==> config.mk <==
export PLATFORM = asap7
export DESIGN_NAME = double_threshold_hysteresis
export DESIGN_NICKNAME = d
export VERILOG_FILES = /design/src/rtl/canny_pkg.sv /design/src/rtl/strong_neighbor_check.sv /design/src/rtl/double_threshold_hysteresis.sv
export SDC_FILE = /design/constraint.sdc
export NUM_CORES = 2
export LEC_CHECK = 0
export BUFFER_PORTS_ARGS = -buffer_cell BUFx2_ASAP7_75t_R
export CAP_MARGIN = 25
export CORE_MARGIN = 1
export CORE_UTILIZATION = 35
export CORNER = WC
export DETAILED_ROUTE_END_ITERATION = 8
export HOLD_SLACK_MARGIN = 3.0
export PLACE_DENSITY = 0.59
export RECOVER_POWER = 100
export SETUP_SLACK_MARGIN = 15.0
export SYNTH_ARGS = -nofsm -noshare
export SYNTH_HDL_FRONTEND = slang
export SYNTH_SLANG_ARGS = --single-unit
==> constraint.sdc <==
# times in ps, capacitances in fF
create_clock -name clk -period 1340 [get_ports clk]
set_input_delay 67 -clock clk [delete_from_list [all_inputs] [get_ports clk]]
set_output_delay 67 -clock clk [all_outputs]
set_load 1 [all_outputs]
==> src/rtl/canny_pkg.sv <==
// Shared types and constants for the Canny double-threshold / hysteresis stage.
package canny_pkg;

    typedef enum logic [1:0] {
        CLS_NONE   = 2'd0,
        CLS_WEAK   = 2'd1,
        CLS_STRONG = 2'd2
    } cls_t;

    typedef enum logic [1:0] {
        ST_IDLE     = 2'd0,
        ST_CLASSIFY = 2'd1,
        ST_HYST     = 2'd2,
        ST_DONE     = 2'd3
    } dth_state_t;

    localparam int EDGE_ON  = 255;
    localparam int EDGE_OFF = 0;

    // When low >= high every value passing low also passes high, so WEAK never occurs.
    function automatic cls_t classify(input int z, input int hi, input int lo);
        if (z >= hi)
            return CLS_STRONG;
        else if (z >= lo)
            return CLS_WEAK;
        else
            return CLS_NONE;
    endfunction

endpackage

==> src/rtl/strong_neighbor_check.sv <==
// Combinational: flags whether any in-frame 8-neighbour of (row_i, col_i) is STRONG.
module strong_neighbor_check
    import canny_pkg::*;
#(
    parameter int WIDTH  = 5,
    parameter int HEIGHT = 5,
    parameter int RW     = (HEIGHT > 1) ? $clog2(HEIGHT) : 1,
    parameter int CW     = (WIDTH > 1) ? $clog2(WIDTH) : 1
) (
    input  cls_t          cls_i [0:HEIGHT-1][0:WIDTH-1],
    input  logic [RW-1:0] row_i,
    input  logic [CW-1:0] col_i,
    output logic          strong_o
);

    // Scanning every cell with constant indices keeps out-of-frame neighbours implicit.
    always_comb begin
        strong_o = 1'b0;
        for (int r = 0; r < HEIGHT; r++) begin
            for (int c = 0; c < WIDTH; c++) begin
                if (cls_i[r][c] == CLS_STRONG &&
                    (r - int'(row_i)) >= -1 && (r - int'(row_i)) <= 1 &&
                    (c - int'(col_i)) >= -1 && (c - int'(col_i)) <= 1 &&
                    !(r == int'(row_i) && c == int'(col_i)))
                    strong_o = 1'b1;
            end
        end
    end

endmodule

==> src/rtl/double_threshold_hysteresis.sv <==
// Final Canny stage: classify a snapshotted frame against two thresholds, then
// promote weak pixels touching a strong one (single pass) into a 0/255 edge map.
module double_threshold_hysteresis
    import canny_pkg::*;
#(
    parameter int WIDTH  = 5,
    parameter int HEIGHT = 5
) (
    input  logic clk,
    input  logic rst_n,
    input  logic enable,
    input  int   Z        [0:HEIGHT-1][0:WIDTH-1],
    input  int   high_thr,
    input  int   low_thr,
    output logic busy,
    output logic done,
    output int   edges    [0:HEIGHT-1][0:WIDTH-1]
);

    localparam int RW = (HEIGHT > 1) ? $clog2(HEIGHT) : 1;
    localparam int CW = (WIDTH > 1) ? $clog2(WIDTH) : 1;

    dth_state_t    state_q;
    logic [RW-1:0] row_q, row_d;
    logic [CW-1:0] col_q, col_d;
    logic          last_px;
    logic          busy_q, done_q;
    logic          nb_strong;
    int            zs_q    [0:HEIGHT-1][0:WIDTH-1];
    int            hi_q, lo_q;
    cls_t          cls_q   [0:HEIGHT-1][0:WIDTH-1];
    int            edges_q [0:HEIGHT-1][0:WIDTH-1];

    always_comb begin
        last_px = (row_q == RW'(HEIGHT - 1)) && (col_q == CW'(WIDTH - 1));
        row_d   = row_q;
        col_d   = col_q;
        if (last_px) begin
            row_d = '0;
            col_d = '0;
        end else if (col_q == CW'(WIDTH - 1)) begin
            col_d = '0;
            row_d = row_q + 1'b1;
        end else begin
            col_d = col_q + 1'b1;
        end
    end

    strong_neighbor_check #(
        .WIDTH  (WIDTH),
        .HEIGHT (HEIGHT),
        .RW     (RW),
        .CW     (CW)
    ) u_nb (
        .cls_i    (cls_q),
        .row_i    (row_q),
        .col_i    (col_q),
        .strong_o (nb_strong)
    );

    always_ff @(posedge clk or negedge rst_n) begin
        if (!rst_n) begin
            state_q <= ST_IDLE;
            row_q   <= '0;
            col_q   <= '0;
            busy_q  <= 1'b0;
            done_q  <= 1'b0;
            hi_q    <= 0;
            lo_q    <= 0;
            for (int r = 0; r < HEIGHT; r++) begin
                for (int c = 0; c < WIDTH; c++) begin
                    zs_q[r][c]    <= 0;
                    cls_q[r][c]   <= CLS_NONE;
                    edges_q[r][c] <= EDGE_OFF;
                end
            end
        end else begin
            case (state_q)
                ST_IDLE: begin
                    if (enable) begin
                        zs_q    <= Z;
                        hi_q    <= high_thr;
                        lo_q    <= low_thr;
                        row_q   <= '0;
                        col_q   <= '0;
                        busy_q  <= 1'b1;
                        state_q <= ST_CLASSIFY;
                    end
                end
                ST_CLASSIFY: begin
                    for (int r = 0; r < HEIGHT; r++) begin
                        for (int c = 0; c < WIDTH; c++) begin
                            if (r == int'(row_q) && c == int'(col_q))
                                cls_q[r][c] <= classify(zs_q[r][c], hi_q, lo_q);
                        end
                    end
                    row_q <= row_d;
                    col_q <= col_d;
                    if (last_px)
                        state_q <= ST_HYST;
                end
                ST_HYST: begin
                    // Neighbour test reads cls_q only, so promotion never chains.
                    for (int r = 0; r < HEIGHT; r++) begin
                        for (int c = 0; c < WIDTH; c++) begin
                            if (r == int'(row_q) && c == int'(col_q))
                                edges_q[r][c] <= (cls_q[r][c] == CLS_STRONG ||
                                                  (cls_q[r][c] == CLS_WEAK && nb_strong))
                                                 ? EDGE_ON : EDGE_OFF;
                        end
                    end
                    row_q <= row_d;
                    col_q <= col_d;
                    if (last_px) begin
                        done_q  <= 1'b1;
                        state_q <= ST_DONE;
                    end
                end
                ST_DONE: begin
                    done_q  <= 1'b0;
                    busy_q  <= 1'b0;
                    state_q <= ST_IDLE;
                end
                default: state_q <= ST_IDLE;
            endcase
        end
    end

    assign busy  = busy_q;
    assign done  = done_q;
    assign edges = edges_q;

endmodule

==> flow_metrics.env <==
export IMPL_violations="slew limit"
export IMPL_critical_path_top_delay_family="buffers and inverters"
export IMPL_mappedNetlistArea_um2=1160
export IMPL_setup_worst_path_class="register to register"
export IMPL_gp_congestion=0.684
export IMPL_synth_top_flop_cell="DFFASRHQNx1_ASAP7_75t_R"
export IMPL_clk_pin_slew_worst_paths_ps=22
export IMPL_track_usage_pct=15.9
export IMPL_dieWidth_um=59.5
export IMPL_dp_worst_setup_slack_ps=510
export IMPL_routed_wire_length_per_instance_um=3.83
export IMPL_tritoncts_num_sinks=949
export IMPL_dp_hpwl_um=38400
export IMPL_critical_path_cell_chain="AND3x1, BUFx2, BUFx5, AND2x2, AO21x1"
export IMPL_vdd_ir_drop_worst_mv=2.06
export IMPL_leakagePower_uw=14.2
export IMPL_min_period_over_period_pct=80.6
export IMPL_timing_worst_slew_pin_value_ps=617
export IMPL_arrival_ps=1179
export IMPL_wp_buf_inv=2
export IMPL_routed_wl_m4_um=7370
export IMPL_hold_viol_final=0
export IMPL_post_route_drc_count=0
export IMPL_end_kind="register"
export IMPL_cp_start_kind="register"
export IMPL_postLayoutCellArea_um2=1390
export IMPL_initial_utilization_pct=35.2
export IMPL_detailed_route_via_count=105000
export IMPL_timing_critical_path_slowest_cell_delay_ps=297
export IMPL_antenna_cells_inserted=0
export IMPL_path_depth_of_the_worst_reg2reg_path=5
export IMPL_worst_path_max_fanout=52
export IMPL_coreArea_um2=3290
export IMPL_slew_violations=1619
export IMPL_cts_buffers=61
export IMPL_synth_distinct_cells=46
export IMPL_mostFrequentLayoutCells="BUFx2_ASAP7_75t_R (2838), AO21x1_ASAP7_75t_R (1154), AND2x2_ASAP7_75t_R (1040)"
export IMPL_setup_tns_ps=0
export IMPL_grt_first_pass_wirelength_um=65400
export IMPL_clock_root_buffer="BUFx16f_ASAP7_75t_R"
export IMPL_largest_clock_skew_in_the_final_design_ps=16.2
export IMPL_async_reset_ff_share_pct=100
export IMPL_worst_ep_required_time_ps=1439
export IMPL_grt_start_max_net_pins=144
export IMPL_run_status="finished, violations left"
export IMPL_area_delta_synth_final_pct=20.1
export IMPL_max_cap_violations=0
export IMPL_cts_tree="done"
export IMPL_placement_cell_area_um2=1230
export IMPL_synthesis_instances=9030
export IMPL_drtPass1Iterations=8
export IMPL_die_h_um=59.5
export IMPL_die_area_um2=3540
export IMPL_worst_skew_pair_late_latency_ps=147
export IMPL_critPathSlowestCell="AND3x1_ASAP7_75t_R"
export IMPL_maximum_clock_insertion_buffer_count=3
export IMPL_synth_area_per_cell_um2=0.128
export IMPL_ys_warn_count=1
export IMPL_p_per_cell_area_nw_per_um2=4580
export IMPL_finalWorstSetupSlack_ps=260
export IMPL_wl_m3_um=23500
export IMPL_yosysSeqAreaShare_pct=31.1
export IMPL_final_wl_um=49100
export IMPL_num_io_pins=1669
export IMPL_mostFrequentLayoutCell="BUFx2_ASAP7_75t_R"
export IMPL_wirelength_m2_um=14500
export IMPL_max_slew_margin_rel_pct=-92.8
export IMPL_drtIter0Drc=2867
export IMPL_vias_per_cell=8.21
export IMPL_max_clock_freq_mhz=926
export IMPL_layout_filler_cells=16000
export IMPL_share_of_post_route_cells_with_drive_strength_above_1_pct=46.7
export IMPL_cp_depth=5
export IMPL_drt_antenna_violating_nets=0
export IMPL_worstHoldPathCells=4
export IMPL_design_final_nets=13000
export IMPL_rsz_0062_raised_after_global_routing="no"
export IMPL_grt_pass1_vias=91300
export IMPL_port_buffers=1068
export IMPL_cts_max_level=2
export IMPL_hold_path_class="input pin to register"
export IMPL_globalRouteOverflowTotal=0
export IMPL_finalSetupViolCount=0
export IMPL_synth_ff_latch_count=949
export IMPL_fin_crit_ps=1080
export IMPL_fp_row_count=212
## area by class of cell
type / count / area, um2 / share of cell area (%)
clock buffer: 91 / 31.8 / 2.29
inverter: 863 / 38.2 / 2.75
timing repair buffer: 2886 / 213 / 15.3
tie: 1549 / 67.8 / 4.88
sequential: 949 / 360 / 25.9
clock inverter: 24 / 3.06 / 0.221
multi-input combinational: 5828 / 656 / 47.3
tap: 638 / 18.6 / 1.34
## flip-flops by register name (all words and copies together) (netlist names)
| signal | cells |
|---|---|
| busy | 1 |
| cls_q | 50 |
| col_q | 3 |
| done | 1 |
| edges | 25 |
| hi_q | 32 |
| lo_q | 32 |
| row_q | 3 |
| state_q | 2 |
| zs_q | 800 |
## tightest hold or removal path: stages
cell and delay (ps):
BUFx2_ASAP7_75t_R 23, BUFx2_ASAP7_75t_R 32, AND2x2_ASAP7_75t_R 32, AO21x1_ASAP7_75t_R 26
## what timing repair did
action                                  in CTS  in global routing
setup buffers                                0                  0
endpoints found under the hold margin      909                  0
hold buffers                              1665                  0
endpoints found under the setup margin       0                  0
## metal layers
metal	track usage (%)	share of wire, %
M4	7.47	15
M3	32.5	48
M2	30.7	30
M6	0.0381	0.045
M5	7.03	7.4
M7	0.180	0.13
## synthesized netlist by cell type, types with 111 or more instances
library cell / number / area (um2)
AND3x1_ASAP7_75t_R: 111 / 9.71
INVx1_ASAP7_75t_R: 863 / 37.7
XOR2x2_ASAP7_75t_R: 243 / 39.0
NOR2x1_ASAP7_75t_R: 219 / 19.2
XNOR2x2_ASAP7_75t_R: 426 / 68.3
OA21x2_ASAP7_75t_R: 148 / 15.1
AO221x1_ASAP7_75t_R: 296 / 43.2
AO22x1_ASAP7_75t_R: 321 / 42.1
AOI21x1_ASAP7_75t_R: 169 / 19.7
MAJx2_ASAP7_75t_R: 330 / 43.3
AOI22x1_ASAP7_75t_R: 186 / 27.1
AND2x2_ASAP7_75t_R: 1040 / 91.0
NAND2x1_ASAP7_75t_R: 252 / 22.0
AO21x1_ASAP7_75t_R: 1154 / 101
DFFASRHQNx1_ASAP7_75t_R: 949 / 360
BUFx2_ASAP7_75t_R: 1370 / 99.9
OA211x2_ASAP7_75t_R: 316 / 36.9
## final timing paths
check,start,slack (ps),to
max,state_q[1]$_DFFE_PN0P_,260,lo_q[4]$_DFFE_PN0P_
min reg2reg,cls_q[33]$_DFFE_PN0P_,88,cls_q[33]$_DFFE_PN0P_
max in group asynchronous,rst_n,749,zs_q[60]$_DFFE_PN0P_
min in group asynchronous,rst_n,106,zs_q[623]$_DFFE_PN0P_
max reg2reg,state_q[1]$_DFFE_PN0P_,260,lo_q[4]$_DFFE_PN0P_
min,Z[524],14,zs_q[524]$_DFFE_PN0P_
## stage by stage
step,power (uW),std cells,hold WS [ps],utilization (%)
after global routing,6490,12800,6.27,42.2
after floorplan,4700,10600,38.8,-
after global placement,5430,11000,84.6,37.5
after CTS,6260,12800,3.01,42.3
final,6350,12800,14.1,42.2
after detailed placement,5470,11000,86.9,37.5
## cells by family after synthesis
kind of cell,Yosys count,synth area share [%]
adders and majority gates,330,3.75
DFF,949,31.1
AOI/OAI and AO/OA,2848,28.2
buffers and inverters,2251,12.1
xor gates and xnor gates,670,9.30
other,2,0.00757
and+or+nand+nor,1980,15.5
## where the power goes
group / internal [uW] / switching (uW) / total, uW
clock: 425 / 269 / 695
combinational: 2090 / 2100 / 4200
sequential: 1060 / 388 / 1450
Power figures use the tool's default switching activity.
